**src/rtl/dff_pipe_sr_pkg.sv**
```systemverilog
// Shared helpers for the elastic register pipeline: per-stage handshake and
// valid-bit update rules, used by both the ready chain and the stage cells.
package dff_pipe_sr_pkg;

    function automatic logic stage_accept(
        input logic ce,
        input logic valid,
        input logic leave
    );
        return ce & (~valid | leave);
    endfunction

    // Clear beats load beats leave; otherwise the valid bit holds.
    function automatic logic stage_next_valid(
        input logic clear,
        input logic load,
        input logic leave,
        input logic valid
    );
        if (clear) begin
            return 1'b0;
        end
        if (load) begin
            return 1'b1;
        end
        if (leave) begin
            return 1'b0;
        end
        return valid;
    endfunction

endpackage

```
**src/rtl/dff_pipe_sr_stage.sv**
```systemverilog
// One pipeline stage: valid bit plus data register with SR > FLUSH > CE priority.
// Accept/leave come from the top-level ready chain; CE is already folded into them.
module pipe_stage_sr
    import dff_pipe_sr_pkg::*;
#(
    parameter int unsigned      WIDTH  = 8,
    parameter logic [WIDTH-1:0] SRINIT = '0
) (
    input  logic             clk,
    input  logic             sr,
    input  logic             flush,
    input  logic             accept,
    input  logic             leave,
    input  logic             up_valid,
    input  logic [WIDTH-1:0] up_data,
    output logic             valid,
    output logic             valid_next,
    output logic [WIDTH-1:0] data
);

    logic load;

    assign load       = accept & up_valid & ~flush;
    assign valid_next = stage_next_valid(sr | flush, load, leave, valid);

    // Data of an invalid stage is deliberately held, so Q keeps its last word.
    always_ff @(posedge clk) begin
        if (sr) begin
            valid <= 1'b0;
            data  <= SRINIT;
        end else begin
            valid <= valid_next;
            if (load) begin
                data <= up_data;
            end
        end
    end

endmodule

```
**src/rtl/dff_pipe_sr.sv**
```systemverilog
// Elastic DEPTH-stage register pipeline with valid/ready on both sides,
// bubble collapse through a combinational ready chain, and a registered occupancy count.
module dff_pipe_sr
    import dff_pipe_sr_pkg::*;
#(
    parameter int unsigned      WIDTH  = 8,
    parameter int unsigned      DEPTH  = 4,
    parameter logic [WIDTH-1:0] SRINIT = '0
) (
    input  logic                         CLK,
    input  logic                         SR,
    input  logic                         CE,
    input  logic                         FLUSH,
    input  logic                         IN_VALID,
    output logic                         IN_READY,
    input  logic [WIDTH-1:0]             D,
    output logic                         OUT_VALID,
    input  logic                         OUT_READY,
    output logic [WIDTH-1:0]             Q,
    output logic [$clog2(DEPTH+1)-1:0]   COUNT
);

    localparam int unsigned CW = $clog2(DEPTH + 1);

    logic [DEPTH-1:0] v;
    logic [DEPTH-1:0] v_next;
    logic [DEPTH-1:0] accept;
    logic [DEPTH-1:0] leave;
    logic [WIDTH-1:0] d [DEPTH];
    logic [CW-1:0]    count_next;

    // Ready ripples from the output stage back to the input in one cycle.
    always_comb begin
        logic down;
        down   = OUT_READY & CE;
        accept = '0;
        leave  = '0;
        for (int unsigned j = 0; j < DEPTH; j++) begin
            leave[DEPTH-1-j]  = v[DEPTH-1-j] & down;
            accept[DEPTH-1-j] = stage_accept(CE, v[DEPTH-1-j], leave[DEPTH-1-j]);
            down              = accept[DEPTH-1-j];
        end
    end

    for (genvar i = 0; i < DEPTH; i++) begin : g_stage
        logic             up_valid;
        logic [WIDTH-1:0] up_data;

        if (i == 0) begin : g_head
            assign up_valid = IN_VALID;
            assign up_data  = D;
        end else begin : g_body
            assign up_valid = v[i-1];
            assign up_data  = d[i-1];
        end

        pipe_stage_sr #(
            .WIDTH  (WIDTH),
            .SRINIT (SRINIT)
        ) u_stage (
            .clk        (CLK),
            .sr         (SR),
            .flush      (FLUSH),
            .accept     (accept[i]),
            .leave      (leave[i]),
            .up_valid   (up_valid),
            .up_data    (up_data),
            .valid      (v[i]),
            .valid_next (v_next[i]),
            .data       (d[i])
        );
    end

    always_comb begin
        count_next = '0;
        for (int unsigned i = 0; i < DEPTH; i++) begin
            count_next = count_next + CW'(v_next[i]);
        end
    end

    always_ff @(posedge CLK) begin
        if (SR) begin
            COUNT <= '0;
        end else begin
            COUNT <= count_next;
        end
    end

    assign IN_READY  = accept[0] & ~FLUSH & ~SR;
    assign OUT_VALID = v[DEPTH-1] & CE & ~SR;
    assign Q         = d[DEPTH-1];

endmodule

```
**config.mk**
```make
export PLATFORM = asap7
export DESIGN_NAME = dff_pipe_sr
export DESIGN_NICKNAME = d
export VERILOG_FILES = /design/src/rtl/dff_pipe_sr_pkg.sv /design/src/rtl/dff_pipe_sr_stage.sv /design/src/rtl/dff_pipe_sr.sv
export SDC_FILE = /design/constraint.sdc
export NUM_CORES = 1
export LEC_CHECK = 0
export ABC_AREA = 1
export CORE_UTILIZATION = 45
export CORNER = BC
export CTS_CLUSTER_DIAMETER = 30
export DETAILED_ROUTE_END_ITERATION = 7
export DONT_BUFFER_PORTS = 1
export PLACE_DENSITY = 0.68
export SLEW_MARGIN = 40
export SYNTH_ARGS = -nofsm -noshare
export SYNTH_HDL_FRONTEND = slang
export SYNTH_SLANG_ARGS = --single-unit
```
**constraint.sdc**
```tcl
# times in ps, capacitances in fF
create_clock -name CLK -period 280 [get_ports CLK]
set_clock_uncertainty 20 [all_clocks]
set_input_delay 56 -clock CLK [delete_from_list [all_inputs] [get_ports CLK]]
set_output_delay 56 -clock CLK [all_outputs]
set_load 2 [all_outputs]
```
## Word-level counts from Yosys, hierarchy flattened

Index checks and enable logic that the tools add are counted.

| cells by class | value |
|---|---|
| multiplexer cells | 42 |
| bitwise gates (word level) | 29 |
| add/subtract/negate cells | 3 |

Operators by type and width:

| operator | count |
|---|---|
| two-way mux 1 bit | 42 |
| bitwise AND 1 bit | 18 |
| NOT 1 bit | 6 |
| bitwise OR 1 bit | 5 |
| adder 2 x 1 -> 3 bit | 1 |
| adder 3 x 1 -> 3 bit | 1 |
| adder 1 x 1 -> 2 bit | 1 |

| word-level totals | value |
|---|---|
| register bits | 39 |

## Logic depth before layout (Yosys ltp)

| depth | value |
|---|---|
| word-level depth | 25 |
| gate-level depth with buffers | 11 |
| mapped depth without buffers | 11 |

## Cells and area by module

A second synthesis with hierarchy kept.

| second synthesis, totals | value |
|---|---|
| cell total of the unflattened synthesis | 237 |
| area total of the unflattened synthesis | 30.283 um2 |

By module, submodules not included:

| module | area each (um2) | cells each | times used |
|---|---|---|---|
| pipe_stage_sr | 6.634 | 50 | 4 |
| dff_pipe_sr | 3.747 | 37 | 1 |

## Worst setup path after synthesis

OpenSTA, ideal clock, no wires.

| path | value |
|---|---|
| path type | input to register |
| start | input port CE |
| end | register COUNT[1] |
| setup time | 14.7 ps |
| arrival time | 201.8 ps |
| stages | 10 |
| slack | 43.5 ps |
| cell sequence | BUFx6f OAI21x1 NAND2x1 OAI21x1 NAND2x2 OAI21x1 NAND3x1 AOI21x1 OAI21x1 XOR2x1 |

| between the ends | value |
|---|---|
| longest elaborated chain between the ends | 23 |
| elaborated cells on any way between the ends | 61 |

Ends and longest elaborated chain:

| item | line | RTL |
|---|---|---|
| start, declared | dff_pipe_sr.sv:12 | `input logic CE,` |
| bitwise AND 1 bit | dff_pipe_sr.sv:35 | `down = OUT_READY & CE;` |
| bitwise AND 1 bit | dff_pipe_sr.sv:39 | `leave[DEPTH-1-j] = v[DEPTH-1-j] & down;` |
| bitwise OR 1 bit | dff_pipe_sr_pkg.sv:10 | `return ce & (~valid \| leave);` |
| bitwise AND 1 bit | dff_pipe_sr_pkg.sv:10 |  |
| bitwise AND 1 bit | dff_pipe_sr_stage.sv:23, dff_pipe_sr.sv:39 |  |
| bitwise OR 1 bit | dff_pipe_sr_pkg.sv:10 |  |
| bitwise AND 1 bit | dff_pipe_sr_pkg.sv:10 |  |
| bitwise AND 1 bit | dff_pipe_sr_stage.sv:23, dff_pipe_sr.sv:39 |  |
| [7 not listed] | n/a |  |
| two-way mux 1 bit | dff_pipe_sr_pkg.sv:23 | `if (load) begin` |
| two-way mux 1 bit | dff_pipe_sr_pkg.sv:26 | `if (leave) begin` |
| two-way mux 1 bit | dff_pipe_sr_pkg.sv:29 | `return valid;` |
| two-way mux 1 bit | dff_pipe_sr_pkg.sv:26 |  |
| two-way mux 1 bit | dff_pipe_sr_pkg.sv:23 |  |
| adder 1 x 1 -> 2 bit | dff_pipe_sr.sv:77 | `count_next = count_next + CW'(v_next[i]);` |
| adder 2 x 1 -> 3 bit | dff_pipe_sr.sv:77 |  |
| adder 3 x 1 -> 3 bit * | dff_pipe_sr.sv:77 |  |
| end signal, assigned | dff_pipe_sr.sv:85 | `COUNT <= count_next;` |
| end, declared | dff_pipe_sr.sv:20 | `output logic [$clog2(DEPTH+1)-1:0] COUNT` |

Mark *: on every way between the ends. The rest lies on a longest branch, timed or not. The select of a mux whose other input is x is not followed.
A chain may end at the register's enable or synchronous reset.

## Worst setup path after layout

| path | value |
|---|---|
| start | register g_stage[2].u_stage.valid |
| end | output port IN_READY |

| between the ends | value |
|---|---|
| longest elaborated chain between the ends | 11 |
| elaborated cells on any way between the ends | 12 |

Ends and longest elaborated chain:

| item | line | RTL |
|---|---|---|
| start, declared | dff_pipe_sr_stage.sv:16 | `output logic valid,` |
| start signal, assigned | dff_pipe_sr_stage.sv:32 | `valid <= valid_next;` |
| bitwise AND 1 bit or NOT 1 bit (tied branches) | dff_pipe_sr.sv:39, dff_pipe_sr_pkg.sv:10 |  |
| bitwise OR 1 bit * | dff_pipe_sr_pkg.sv:10 |  |
| bitwise AND 1 bit * | dff_pipe_sr_pkg.sv:10 |  |
| bitwise AND 1 bit * | dff_pipe_sr.sv:39 |  |
| bitwise OR 1 bit * | dff_pipe_sr_pkg.sv:10 |  |
| bitwise AND 1 bit * | dff_pipe_sr_pkg.sv:10 |  |
| bitwise AND 1 bit * | dff_pipe_sr.sv:39 |  |
| bitwise OR 1 bit * | dff_pipe_sr_pkg.sv:10 |  |
| bitwise AND 1 bit * | dff_pipe_sr_pkg.sv:10 |  |
| bitwise AND 1 bit * (2 in series) | dff_pipe_sr.sv:89 | `assign IN_READY = accept[0] & ~FLUSH & ~SR;` |
| end, declared | dff_pipe_sr.sv:15 | `output logic IN_READY,` |

Mark *: on every way between the ends. The rest lies on a longest branch, timed or not.

==> results.py <==
metrics = {
    "setup_path": {
        "cp.depth": 5,
        "r2r_cells": 9,
        "cp_cell_sequence": "INVx1, NAND2x1, OAI21x1, NAND2x2, AND3x1",
        "max_stage_delay_ps": 48,
        "r2r-start": "g_stage[2].u_stage.valid$_SDFF_PP0_",
        "cp_max_fo": 3,
        "worst-setup-path-type": "register to output pin",
        "crit_slowest_cell": "DFFHQNx1",
        "timing.reg2reg.setup_slack_ps": 52,
        "critPathBufInv": 1,
        "end_kind": "output pin",
        "rr_endpoint": "COUNT[1]$_SDFF_PP0_",
        "crit_family": "simple AND/OR/NAND/NOR gates",
        "cp-start-kind": "register",
        "critical_path_arrival_ps": 171,
        "worstPathRequired_ps": 204,
    },
    "synthesis": {
        "yosys-top-cells-count": "48 x INVx1, 39 x DFFHQNx1, 28 x NAND2x1",
        "synth_area_um2": 25.3,
        "synth.largest_area_cell": "DFFHQNx1",
        "yosysWarnings": 1,
        "synth_most_common_cell": "INVx1",
        "synth_top_area_share_pct": 44.9,
        "synth-seq-cells": 39,
        "yosys-top-cells-area": "DFFHQNx1 45%, OA211x2 11%, NAND2x1 9.7%, INVx1 8.3%, OA21x2 7.3%",
        "syn_inst": 201,
        "ys_types": 22,
        "yosysSeqAreaShare_pct": 44.9,
        "synth_ff_type": "DFFHQNx1",
        "avgSynthCellArea_um2": 0.126,
        "synth_fp_nets": 215,
        "async_flop_share_pct": 0,
    },
    "floorplan": {
        "io_pins": 27,
        "start_util_pct": 46.6,
        "rows": 27,
        "die_area_um2": 90.2,
        "die_y_um": 9.50,
        "coreArea_um2": 54.3,
        "die_w_um": 9.50,
    },
    "clocking": {
        "root_buffer": "BUFx2",
        "cts_setup_buffers": 0,
        "clk_pin_slew_worst_paths_ps": 29,
        "htree_levels": 2,
        "cts.sinks": 39,
        "clock_path_buffers": 2,
        "clk_latency_ps": 40,
        "cts_buffers": 5,
        "cts_tree": "built",
        "cts.repair.resized": 0,
        "cts_hold_buf": 8,
    },
    "power_and_ir_drop": {
        "swShare_pct": 24.3,
        "power_frac_seq_pct": 58.6,
        "p_int_uw": 276,
        "clkPwrFrac_pct": 35.3,
        "ir_drop_uv": 2870,
        "p_switching_uw": 88.6,
        "comb_power_share_pct": 6.1,
        "p_per_area_mw_per_mm2": 13200,
        "p_leak_uw": 0.0168,
    },
    "sta": {
        "layout_setup_ws_ps": 32.6,
        "fin_crit_sh_pct": 88.4,
        "setup-violations-final": 0,
        "tightestPinTransition_ps": 102,
        "rsz0062_at_grt": "false",
        "clock.fmax_mhz": 4040,
        "tns_ps": 0,
        "final_max_slew_viol_count": 0,
        "post-route-min-period_ps": 247,
        "holdWs_ps": 7.55,
        "relSlewSlack_pct": 68.0,
        "timing.final.hold_violations": 0,
    },
    "detailed_routing": {
        "route.antenna.remaining_nets": 0,
        "drt_iter0_markers": 37,
        "first_pass_iters": 2,
        "via_per_inst": 5.53,
        "routed_wl_um": 340,
        "num_vias": 1450,
        "wl_m3_um": 139,
        "wl_per_cell_um": 1.30,
        "drt-m2-wl_um": 157,
        "drc_errors": 0,
        "wl_m4_um": 26,
    },
    "min_path": {
        "whs_path_depth": 2,
        "hold_class": "input port to register",
        "min_from": "D[3]",
        "hold_end": "g_stage[0].u_stage.data[3]$_SDFFE_PP0P_",
    },
    "final_layout": {
        "final_area_um2": 27.5,
        "fin_nets": 221,
        "antenna_cells": 0,
        "synthToLayoutAreaGrowth_pct": 8.76,
        "utilization_pct": 50.7,
        "drive_gt1_share_pct": 33.2,
    },
    "placed_design": {
        "post-place-ws_ps": 50.2,
        "port_buffers": 0,
        "dpl.hpwl_um": 241,
        "dpl-instance-area_um2": 26.2,
        "place_congestion": 0.494,
    },
    "global_routing": {
        "grt_max_degree": 33,
        "grt_usage_pct": 4.98,
        "grt_pass1_vias": 1351,
        "grt_pass1_wl_um": 567,
        "grt-ovfl-total": 0,
    },
    "outcome": {
        "status": "finished, final reports clean",
    },
    "job": {
        "drv_cap": 0,
    },
}
## metal layers
| metal | vias to the layer above | global-route usage, % | part of all wire [%] |
|---|---|---|---|
| M2 | 750 | 11.5 | 46 |
| M4 | 16 | 2.34 | 7.6 |
| M1 | 637 | - | - |
| M6 | 0 | 0 | 0 |
| M7 | - | 0 | 0 |
| M5 | 0 | 2.50 | 4.7 |
| M3 | 47 | 8.30 | 41 |
## per-stage QoR
stage	power [uW]	cells
2_1_floorplan	242	201
3_3_place_gp	241	246
3_5_place_dp	242	246
4_1_cts	365	262
5_1_grt	372	262
6_report	364	262
## cell usage in the layout (no fill, tap or decap), drive strengths merged, types with 2 or more instances in the layout
| cell | count |
|---|---|
| NAND2 | 31 |
| INV | 54 |
| NOR2 | 6 |
| BUF | 15 |
| OAI21 | 6 |
| AOI22 | 2 |
| NOR3 | 2 |
| OA21 | 18 |
| AND3 | 3 |
| DFFHQN | 39 |
| OA211 | 24 |
| AOI21 | 3 |
## worst register-to-register path, stage delays in order (launching register included)
cell	delay, ps
DFFHQNx1	48
INVx1	14
NAND2x1	16
OAI21x1	15
NAND2x2	14
OAI21x1	22
NAND3x1	21
AOI21x1	13
OAI21x1	18
XOR2x1	17
## sequential cells by signal (all words and copies together), names as in the netlist
register,count
g_stage.u_stage.data,32
COUNT,3
g_stage.u_stage.valid,4
## kinds of logic after synthesis
kind of cell / Yosys count / synth area share [%]
flip-flops: 39 / 44.9
XOR/XNOR: 2 / 1.38
AND/OR/NAND/NOR: 45 / 17.6
AO/OA/AOI/OAI: 53 / 23.6
buffers and inverters: 62 / 12.4
## how the worst max path moves through the flow
stage / startpoint / to / slack (ps)
2_1_floorplan: CE / COUNT[1]$_SDFF_PP0_ / 44
3_3_place_gp: CE / COUNT[1]$_SDFF_PP0_ / 51
3_5_place_dp: CE / COUNT[1]$_SDFF_PP0_ / 50
4_1_cts: g_stage[2].u_stage.valid$_SDFF_PP0_ / IN_READY / 32
5_1_grt: g_stage[2].u_stage.valid$_SDFF_PP0_ / IN_READY / 26
6_report: g_stage[2].u_stage.valid$_SDFF_PP0_ / IN_READY / 33
## final cells by class
type	count	area, um2
Inverter	52	2.35
Tap cell	54	1.57
Sequential cell	39	11.4
Timing Repair Buffer	9	0.671
Fill cell	292	26.8
Clock buffer	6	0.598
Clock inverter	2	0.175
Multi-Input combinational cell	100	10.8
## power by group through the flow
stage               logic, uW  registers (uW)  clock network, uW
CTS                      22.1             213                130
finish                   22.1             214                129
global placement         19.5             222                  0
global route             23.2             214                135
detailed placement       19.6             222                  0
floorplan                19.9             222                  0
Power figures use the tool's default switching activity.
